[src/rtl/btn_reader_pkg.sv]
// Shared types and constants for the debounced button reader.
package btn_reader_pkg;

  localparam int unsigned CNT_W = 32;

  typedef enum logic [1:0] {
    Idle,
    PressChk,
    Held,
    ReleaseChk
  } btn_state_e;

endpackage

[src/rtl/btn_reader_ch.sv]
// One button channel: 2-flop synchronizer, debounce FSM, hold timer for long-press detection.
module btn_reader_ch
  import btn_reader_pkg::*;
#(
  parameter int unsigned DEBOUNCE_T = 1000 * 1000,
  parameter int unsigned LONG_T     = 50 * 1000 * 1000
) (
  input  logic clk_i,
  input  logic rst_ni,
  input  logic btn_i,
  output logic level_o,
  output logic press_o,
  output logic release_o,
  output logic long_press_o
);

  localparam logic [CNT_W-1:0] DbLast   = CNT_W'(DEBOUNCE_T - 1);
  localparam logic [CNT_W-1:0] LongLast = CNT_W'(LONG_T - 1);
  localparam logic [CNT_W-1:0] CntOne   = CNT_W'(1);

  logic             sync1_q, s_q;
  btn_state_e       state_q, state_d;
  logic [CNT_W-1:0] dcnt_q, dcnt_d;
  logic [CNT_W-1:0] hcnt_q, hcnt_d;
  logic             long_done_q, long_done_d;
  logic             level_q, level_d;
  logic             press_q, press_d;
  logic             release_q, release_d;
  logic             long_q, long_d;

  always_comb begin
    state_d     = state_q;
    dcnt_d      = dcnt_q;
    hcnt_d      = hcnt_q;
    long_done_d = long_done_q;
    level_d     = level_q;
    press_d     = 1'b0;
    release_d   = 1'b0;
    long_d      = 1'b0;
    unique case (state_q)
      Idle: begin
        if (s_q) begin
          state_d = PressChk;
          dcnt_d  = '0;
        end
      end
      PressChk: begin
        if (!s_q) begin
          state_d = Idle;
        end else if (dcnt_q == DbLast) begin
          state_d     = Held;
          level_d     = 1'b1;
          press_d     = 1'b1;
          hcnt_d      = '0;
          long_done_d = 1'b0;
        end else begin
          dcnt_d = dcnt_q + CntOne;
        end
      end
      Held: begin
        // Saturated hold counter arms a single long-press pulse per accepted press.
        if (hcnt_q == LongLast) begin
          if (!long_done_q) begin
            long_d      = 1'b1;
            long_done_d = 1'b1;
          end
        end else begin
          hcnt_d = hcnt_q + CntOne;
        end
        if (!s_q) begin
          state_d = ReleaseChk;
          dcnt_d  = '0;
        end
      end
      ReleaseChk: begin
        if (s_q) begin
          state_d = Held;
        end else if (dcnt_q == DbLast) begin
          state_d   = Idle;
          level_d   = 1'b0;
          release_d = 1'b1;
        end else begin
          dcnt_d = dcnt_q + CntOne;
        end
      end
      default: state_d = Idle;
    endcase
  end

  always_ff @(posedge clk_i or negedge rst_ni) begin
    if (!rst_ni) begin
      sync1_q     <= 1'b0;
      s_q         <= 1'b0;
      state_q     <= Idle;
      dcnt_q      <= '0;
      hcnt_q      <= '0;
      long_done_q <= 1'b0;
      level_q     <= 1'b0;
      press_q     <= 1'b0;
      release_q   <= 1'b0;
      long_q      <= 1'b0;
    end else begin
      sync1_q     <= btn_i;
      s_q         <= sync1_q;
      state_q     <= state_d;
      dcnt_q      <= dcnt_d;
      hcnt_q      <= hcnt_d;
      long_done_q <= long_done_d;
      level_q     <= level_d;
      press_q     <= press_d;
      release_q   <= release_d;
      long_q      <= long_d;
    end
  end

  assign level_o      = level_q;
  assign press_o      = press_q;
  assign release_o    = release_q;
  assign long_press_o = long_q;

endmodule

[src/rtl/btn_reader.sv]
// W independent debounced button channels with press, release and long-press pulses.
module btn_reader
  import btn_reader_pkg::*;
#(
  parameter int unsigned W          = 3,
  parameter int unsigned DEBOUNCE_T = 1000 * 1000,
  parameter int unsigned LONG_T     = 50 * 1000 * 1000
) (
  input  logic         clk,
  input  logic         resetn,
  input  logic [W-1:0] btn,
  output logic [W-1:0] level,
  output logic [W-1:0] press,
  // "release" is a reserved word, hence the suffix.
  output logic [W-1:0] release_pulse,
  output logic [W-1:0] long_press
);

  for (genvar i = 0; i < W; i++) begin : g_ch
    btn_reader_ch #(
      .DEBOUNCE_T(DEBOUNCE_T),
      .LONG_T    (LONG_T)
    ) u_ch (
      .clk_i       (clk),
      .rst_ni      (resetn),
      .btn_i       (btn[i]),
      .level_o     (level[i]),
      .press_o     (press[i]),
      .release_o   (release_pulse[i]),
      .long_press_o(long_press[i])
    );
  end

endmodule

[config.mk]
export PLATFORM = asap7
export DESIGN_NAME = btn_reader
export DESIGN_NICKNAME = d
export VERILOG_FILES = /design/src/rtl/btn_reader_pkg.sv /design/src/rtl/btn_reader_ch.sv /design/src/rtl/btn_reader.sv
export SDC_FILE = /design/constraint.sdc
export NUM_CORES = 1
export LEC_CHECK = 0
export BUFFER_PORTS_ARGS = -buffer_cell BUFx3_ASAP7_75t_R
export CORE_AREA = 1 1 24.2 24.4
export CORNER = BC
export CTS_BUF_LIST = BUFx4_ASAP7_75t_R
export DETAILED_ROUTE_END_ITERATION = 10
export DIE_AREA = 0 0 25.2 25.4
export SLEW_MARGIN = 20
export SYNTH_ARGS = -nofsm -noshare
export SYNTH_HDL_FRONTEND = slang
export SYNTH_HIERARCHICAL = 1
export SYNTH_MINIMUM_KEEP_SIZE = 0
export SYNTH_SLANG_ARGS = --single-unit
[constraint.sdc]
# times in ps, capacitances in fF
create_clock -name clk -period 323 [get_ports clk]
set_input_delay 48.45 -clock clk [delete_from_list [all_inputs] [get_ports clk]]
set_output_delay 48.45 -clock clk [all_outputs]
set_load 1 [all_outputs]
# After elaboration in Yosys (flattened, before gate mapping)
# Index checks and enable logic that the tools add are counted.
# classes
n_addsub	6
mul	0
div	0
magnitude_cmp	0
eq_ne	45
shift	0
muxes	99
bitwise_logic	0
reduce_logical	24
# op_table
operator	n
two-way mux 32 bit	24
one-hot mux 32 bit (4 select lines)	3
adder 32 x 1 -> 32 bit, second input constant	6
one-hot mux 32 bit (2 select lines)	3
== test 32 x 20 -> 1 bit, second input constant	3
== test 32 x 26 -> 1 bit, second input constant	3
AND reduction 4 bit	12
two-way mux 1 bit	42
two-way mux 2 bit	18
!= test 2 x 1 -> 1 bit, second input constant	15
one-hot mux 2 bit (4 select lines)	3
!= test 2 bit, second input constant	9
AND reduction 5 bit	3
== test 2 bit, second input constant	6
one-hot mux 1 bit (2 select lines)	6
nonzero test 2 bit	6
!= test 3 x 1 -> 1 bit, second input constant	3
!= test 3 bit, second input constant	3
== test 2 x 1 -> 1 bit, second input constant	3
zero test 2 bit	3
# word_totals
register_bits	219
latchBits	0
mem_bits_rw	0
mem_bits_ro	0
inputBits	5
output_inout_bits	12
word_cells	204
n_memories	0

# Depth between registers and ports, before layout
# Gate-level depths: netlist of the first run.
# depth
word_depth	4
mapped_depth	9
mapped_depth_nobuf	7

# Hierarchy
# Netlist of the first run, hierarchy kept.
# by_module_without_submodules
module	instances	cells_per_inst	area_per_inst_um2	seq_area_each_um2
btn_reader_ch at g_ch[0].u_ch ...	2	425	61.703	27.673
btn_reader_ch at g_ch[2].u_ch	1	449	62.534	27.673

# Least setup slack after synthesis of the first run
# OpenSTA, ideal clock, no wires.
# synth_timing
path_type	reg2reg
startpoint	reg g_ch[2].u_ch.dcnt_q[1]
endpoint	reg g_ch[2].u_ch.dcnt_q[22]
setup_time_ps	14.6
arrival_ps	247.3
required_ps	308.4
slack_ps	61.1
path_stages_with_launch	8
n_path_buf	1
period_less_slack_ps	261.9
cell_sequence	DFFASRHQNx1 -> OR4x1 -> BUFx3 -> OR3x2 -> OR4x1 -> OR4x1 -> XOR2x2 -> AND2x2
# synth_via
elab_chain_len	4
word_cells_on_any_way	6
classes_between	1 x add/sub; 1 x eq/ne; 4 x mux
# synth_lines
item	line_no	rtl
start, declared	btn_reader_ch.sv:23	logic [CNT_W-1:0] dcnt_q, dcnt_d;
start signal, assigned	btn_reader_ch.sv:106	dcnt_q <= dcnt_d;
adder 32 x 1 -> 32 bit or == test 32 x 20 -> 1 bit (tied branches)	--	
two-way mux 32 bit (*)	btn_reader_ch.sv:50, btn_reader_ch.sv:78	
two-way mux 32 bit, on equally long branches	btn_reader_ch.sv:76, btn_reader_ch.sv:48	
one-hot mux 32 bit (4 select lines) (*)	btn_reader_ch.sv:40	unique case (state_q)
# Mark *: on every way between the ends. The rest lies on a longest branch, timed or not. The select of a mux whose other input is x is not followed.
# A chain may end at the register's enable or synchronous reset.

# Worst setup path in the final report of the first run
# layout_timing
startpoint	reg g_ch[1].u_ch.dcnt_q[0]
endpoint	reg g_ch[1].u_ch.hcnt_q[12]
# layout_via
elab_chain_len	3
# layout_lines
item	line_no	rtl
start, declared	btn_reader_ch.sv:23	
start signal, assigned	btn_reader_ch.sv:106	
== test 32 x 20 -> 1 bit	btn_reader_ch.sv:50	end else if (dcnt_q == DbLast) begin
!= test 2 x 1 -> 1 bit (no source line)	--	
AND reduction 4 bit (no source line)	--	
end signal, assigned	btn_reader_ch.sv:107	hcnt_q <= hcnt_d;
end, declared	btn_reader_ch.sv:24	logic [CNT_W-1:0] hcnt_q, hcnt_d;
# Every way passes these cells.

==> results.md, run 1 <==
- Status: finished, final reports clean
- First-pass GRT wire length: 6.02 mm
- Core Footprint: 538 sq um
- Aggregate global routing overflow: 0
- Ratio of cells with drive above 1 in the final layout: 0.186
- Number of library cell types mapped by synthesis: 41
- Uppermost layer routed: M5
- Slew Viols, Final: 0
- Critical Path Fanout Max: 21
- Vias in the first global route: 12,200
- Die area: 640 sq um
- Clock share of power: 0.555
- Setup Crit Path Kind: reg2reg
- DPL Wire Length: 2.47 mm
- P_int: 0.00110 W
- Drt via density: 7.74
- GR Util All Layers: 0.0690
- Nets@finish: 1,553
- Gate power share: 0.068
- Fill count: 2,560
- CTS Buf Count: 41
- ANT nets after route: 0
- FMAX: 3.51 GHz
- Initial Util: 0.346
- Site row count: 86
- Synth cell count leaders: 219 x DFFASRHQNx1, 112 x INVx1, 101 x AO21x1, 101 x OR4x1, 98 x OR3x1
- Simple-Gate Fraction of Synth Area: 0.293
- M2 wire length: 1.49 mm
- Initial DRT Pass Iterations: 4
- Register area share after synthesis: 0.446
- Max IR drop VDD: 2.61 mV
- Final WL: 3.68 mm
- Clock Tree Root: BUFx4
- Largest net degree at the start of global routing: 48
- H-Tree Depth: 2
- Maxcap violations: 0
- Initial DRC Count: 368
- Psw: 0.000487 W
- Worst setup EP type: flip-flop
- Compound-Gate Fraction of Synth Area: 0.198
- Worst rel slew slack: 0.561
- Post-synthesis xor/xnor area fraction: 0.00863
- Top post-synthesis cells by area: DFFASRHQNx1 45%, OR4x1 5.5%, AO21x1 4.8%
- Finished Core Util: 0.386
- Num ports: 17
- Setup TNS: 0 ps
- Post-CTS sizing: 0
- Post-Syn Area per Cell: 0.143 sq um
- Post-synth ARST share: 1.00
- Worst hold path type: in2reg
- Top cell type by total area after synthesis: DFFASRHQNx1
- CTS tree: done
- GP Congestion: 0.552
- Slew @ Worst Pin: 141 ps
- Clk sinks: 219
- Register bit total from synthesis: 219
- Largest family of logic cells by synthesized area: simple AND/OR/NAND/NOR gates
- Via count of the routed design: 13,500
- Area share of fa/ha/maj cells after synthesis: 0
- Hold Buf Count CTS: 12
- Port Buf Inserts: 16
- Mean routed wirelength per cell: 2.11 um
- Seq pwr share: 0.376
- Buffer count from post-CTS setup fixing: 0
- Routed wl M3: 1.82 mm
- Routed wl M4: 293 um
- Worst endpoint data arrival time: 339 ps
- Post-layout min period: 285 ps
- P per Cell Area: 7640 mW/mm^2
- Primary FF master, synth: DFFASRHQNx1
- Tcrit/Tclk final: 0.882
- Count leader, synth: DFFASRHQNx1
- Post-Syn Instances: 1,299
- Die X: 25.2 um
- Fin Clk Skew: 6.00 ps
- Static Leak: 97.2 nW
- Yosys top cell area share: 0.446
- Switching share of power: 0.307
- Clock buffer depth: 3
- Syn. warnings: 35
- Final Setup Violations: 0
- RSZ-0062 raised after global routing: no
- # diodes: 0
- Startpoint Class: flip-flop
- Die H: 25.4 um
- Clk slew on worst S/H paths: 14 ps
- Synth-to-Final Area Change: 11.6%
- DRC viols: 0
- Cell Area, Synth: 186 sq um
- Worst endpoint required time: 378 ps
- Worst skew pair latency: 73 ps
- Endpoints failing hold: 0
cell type report:
cell class                      instances  area (sq um)  area share
Inverter                              112          4.90      0.0236
Clock inverter                          6         0.394     0.00190
Clock buffer                           66          6.74      0.0325
Tie cell                              219          9.58      0.0462
Sequential cell                       219          83.0       0.400
Tap cell                              172          5.02      0.0242
Timing Repair Buffer                   55          4.94      0.0238
Multi-Input combinational cell        900          92.9       0.448
worst max-delay path, stage by stage (launching register included):
cell         delay [ps]
DFFASRHQNx1          56
OR3x1                32
OR2x2                24
OR4x1                32
OR4x1                46
BUFx3                36
AO21x1               23
AOI22x1              10
placed cells by master, fill, tap and decap left out, drive strengths merged, types with 6 or more instances in the layout:
cell and count:
DFFASRHQN 219, TIEHI 219, BUF 121, INV 118
OR4 103, AO21 102, OR3 102, NAND2 83
AND3 71, OAI21 67, OR2 51, AOI22 40
AND4 36, AND2 34, NOR2 33, OA21 29
OA211 26, OR5 25, NOR3 16, AOI21 16
AO32 13, AND5 10, AO22 6
routing by layer:
layer / vias up / track usage
M7: - / 0
M6: 0 / 0
M5: 0 / 0.0144
M4: 90 / 0.0159
M3: 626 / 0.137
M2: 7773 / 0.170
M1: 5054 / -
stage by stage:
stage	hold WS (ps)	power, W	setup WS (ps)	instances	area (sq um)
2_1_floorplan	30.8	0.000684	61.1	1515	195
3_3_place_gp	31.0	0.000714	49.4	1665	199
3_5_place_dp	31.6	0.000715	46.0	1665	199
4_1_cts	2.65	0.00160	39.5	1749	207
5_1_grt	0.300	0.00165	29.4	1749	207
6_report	8.24	0.00159	38.2	1749	207
power groups by stage:
stage	sequential (W)	clock, W	combinational, W
5_1_grt	0.000597	0.000936	0.000116
3_5_place_dp	0.000610	0	0.000105
6_report	0.000596	0.000881	0.000109
4_1_cts	0.000596	0.000895	0.000108
2_1_floorplan	0.000608	0	0.0000757
3_3_place_gp	0.000610	0	0.000104
cell families (layout without fill, tap and decap cells):
family,Yosys count,in the layout
and+or+nand+nor,569,569
xor gates and xnor gates,10,10
AOI/OAI and AO/OA,321,321
other,3,219
buffers and inverters,177,239
DFF,219,219
state kept, by name, summed over array words and instances (netlist names):
signal,count
g_ch.u_ch/dcnt_q,96
g_ch.u_ch/hcnt_q,96
g_ch.u_ch/level_o,3
g_ch.u_ch/long_done_q,3
g_ch.u_ch/long_press_o,3
g_ch.u_ch/press_o,3
g_ch.u_ch/release_o,3
g_ch.u_ch/s_q,3
g_ch.u_ch/state_q,6
g_ch.u_ch/sync1_q,3
worst paths after layout:
check / startpoint / end / slack [ps] / cells past startpoint
max: g_ch[1].u_ch/dcnt_q[0] / g_ch[1].u_ch/hcnt_q[12] / 38 / 7
min: btn[1] / g_ch[1].u_ch/sync1_q / 8 / 4
max reg2reg: g_ch[1].u_ch/dcnt_q[0] / g_ch[1].u_ch/hcnt_q[12] / 38 / 7
min reg2reg: g_ch[2].u_ch/sync1_q / g_ch[2].u_ch/s_q / 31 / 1
max in group asynchronous: resetn / g_ch[2].u_ch/dcnt_q[19] / 225 / 4
min in group asynchronous: resetn / g_ch[1].u_ch/dcnt_q[14] / 11 / 3
Note: power is estimated with default switching activity, not from simulation.
==> inputs of run 2 (changes only) <==
==> constraint.sdc (replaced) <==
# times in ps, capacitances in fF
create_clock -name clk -period 260 [get_ports clk]
set_input_delay 39 -clock clk [delete_from_list [all_inputs] [get_ports clk]]
set_output_delay 39 -clock clk [all_outputs]
set_load 1 [all_outputs]
==> results.md, run 2 (same netlist as run 1, synthesis figures left out) <==
- Status: finished, final reports clean
- Ratio of cells with drive above 1 in the final layout: 0.243 (+0.0571)
- Mean routed wirelength per cell: 2.05 um (-2.5%)
- Setup TNS: 0 ps (unchanged)
- Core Footprint: 538 sq um (unchanged)
- Switching share of power: 0.314 (+0.00620)
- Buffer count from post-CTS setup fixing: 0 (unchanged)
- Via count of the routed design: 14,000 (+3.6%)
- Startpoint Class: flip-flop
- Site row count: 86 (unchanged)
- Nets@finish: 1,672 (+7.7%)
- Seq pwr share: 0.375 (about the same)
- Setup Crit Path Kind: reg2reg
- Largest net degree at the start of global routing: 41 (-15%)
- WHS: 10.8 ps (+2.56 ps)
- Aggregate global routing overflow: 0 (unchanged)
- Die H: 25.4 um (unchanged)
- Post-layout min period: 253 ps (-31.6 ps)
- Worst endpoint data arrival time: 311 ps (-29 ps)
- Fill count: 2,688 (+5.0%)
- GP Congestion: 0.550 (-0.36%)
- ANT nets after route: 0 (unchanged)
- Psw: 0.000612 W (+26%)
- Vias in the first global route: 12,800 (+4.7%)
- Post-CTS sizing: 0 (unchanged)
- Initial DRC Count: 295 (-20%)
- Clk sinks: 219 (unchanged)
- DPL Wire Length: 2.66 mm (+7.5%)
- Worst endpoint required time: 317 ps (-60 ps)
- RSZ-0062 raised after global routing: no
- Die X: 25.2 um (unchanged)
- CTS Buf Count: 41 (unchanged)
- Gate power share: 0.084 (+0.016)
- Clock Tree Root: BUFx4
- Max IR drop VDD: 2.12 mV (-19%)
- Synth-to-Final Area Change: 17.1%
- Maxcap violations: 0 (unchanged)
- Worst rel slew slack: 0.530 (-0.0311)
- P_int: 0.00134 W (+22%)
- Final Setup Violations: 0 (unchanged)
- Final WL: 3.83 mm (+4.1%)
- Largest regs: g_ch.u_ch/dcnt_q: 96 flops, g_ch.u_ch/hcnt_q: 96 flops, g_ch.u_ch/state_q: 6 flops
- Hold Buf Count CTS: 15 (+3)
- Slew @ Worst Pin: 150 ps (+9.95 ps)
- Worst skew pair latency: 74 ps (about the same)
- DRC viols: 0 (unchanged)
- Static Leak: 114 nW (+17%)
- P per Cell Area: 8960 mW/mm^2 (+17%)
- Most frequent cells in the layout: 219 x DFFASRHQNx1, 219 x TIEHIx1, 148 x BUFx3
- Tcrit/Tclk final: 0.974 (+0.0921)
- Clock share of power: 0.541 (-0.014)
- FMAX: 3.95 GHz (+12%)
- Port Buf Inserts: 16 (unchanged)
- CTS tree: done
- Die area: 640 sq um (unchanged)
- First-pass GRT wire length: 6.24 mm (+3.6%)
- Initial Util: 0.346 (unchanged)
- Drt via density: 7.51 (-3.0%)
- Endpoints failing hold: 0 (unchanged)
- H-Tree Depth: 2 (unchanged)
- Slew Viols, Final: 0 (unchanged)
- GR Util All Layers: 0.0721 (+0.00302)
- Clk slew on worst S/H paths: 14 ps (about the same)
- Critical Path Fanout Max: 14 (-33%)
- Clock buffer depth: 3 (unchanged)
- Fin Clk Skew: 4.98 ps (-1.03 ps)
- # diodes: 0 (unchanged)
- Worst hold path type: in2reg
- Num ports: 17 (unchanged)
- Worst setup EP type: flip-flop
- Initial DRT Pass Iterations: 4 (unchanged)
## run 2: cell count changes in the layout (fill, tap and decap cells not counted)
cell and change:
INVx3 -1, INVx2 +7, BUFx2 +4, BUFx3 +111, BUFx6f +4, BUFx4 -5
INVx4 -1
## run 2: critical path: stages (launching register included)
cell	delay, ps
DFFASRHQNx1	49
OR5x1	43
BUFx3	21
NOR3x1	12
AND2x2	18
AO31x2	32
NAND2x1	12
BUFx3	28
AOI22x1	17
## run 2: path summary, 6_finish.rpt
path | startpoint | endpoint | slack (ps) | cells after the start
max | g_ch[0].u_ch/hcnt_q[3] | g_ch[0].u_ch/hcnt_q[19] | 7 | 8
min | btn[1] | g_ch[1].u_ch/sync1_q | 11 | 5
max reg2reg | g_ch[0].u_ch/hcnt_q[3] | g_ch[0].u_ch/hcnt_q[19] | 7 | 8
min reg2reg | g_ch[1].u_ch/sync1_q | g_ch[1].u_ch/s_q | 31 | 1
max in group asynchronous | resetn | g_ch[2].u_ch/dcnt_q[9] | 158 | 5
min in group asynchronous | resetn | g_ch[1].u_ch/s_q | 13 | 4
## run 2: final cells by class
| class | count | area, sq um | area share |
|---|---|---|---|
| Multi-Input combinational cell | 900 | 92.9 | 0.426 |
| Sequential cell | 219 | 83.0 | 0.381 |
| Timing Repair Buffer | 174 | 15.5 | 0.0713 |
| Tie cell | 219 | 9.58 | 0.0440 |
| Clock buffer | 61 | 6.23 | 0.0286 |
| Tap cell | 172 | 5.02 | 0.0230 |
| Inverter | 112 | 4.90 | 0.0225 |
| Clock inverter | 11 | 0.642 | 0.00295 |
## run 2: per-layer routing
layer | share of wire | GRT usage | vias up | wire length, um
M5 | 0.023 | 0.0153 | 0 | 89
M6 | 0 | 0 | 0 | 0
M2 | 0.40 | 0.172 | 8034 | 1540
M1 | - | - | 5292 | -
M3 | 0.50 | 0.147 | 621 | 1930
M4 | 0.070 | 0.0164 | 86 | 268
M7 | 0 | 0 | - | 0
## run 2: through the flow
step                      cells  setup slack, ps   util  power [W]  instance area (sq um)
after floorplan            1515            0.713      -   0.000850                    195
after global placement     1780             13.2  0.390   0.000906                    210
after detailed placement   1780             11.9  0.390   0.000908                    210
after CTS                  1867             9.95  0.405    0.00197                    218
after global routing       1868            0.592  0.405    0.00203                    218
final                      1868             6.83  0.405    0.00195                    218
## run 2: power groups by stage
stage                     clock, W  sequential [W]  combinational, W
after floorplan                  0        0.000756         0.0000940
after global placement           0        0.000750          0.000156
after detailed placement         0        0.000750          0.000158
after CTS                  0.00108        0.000732          0.000163
after global routing       0.00113        0.000732          0.000175
final                      0.00106        0.000732          0.000164
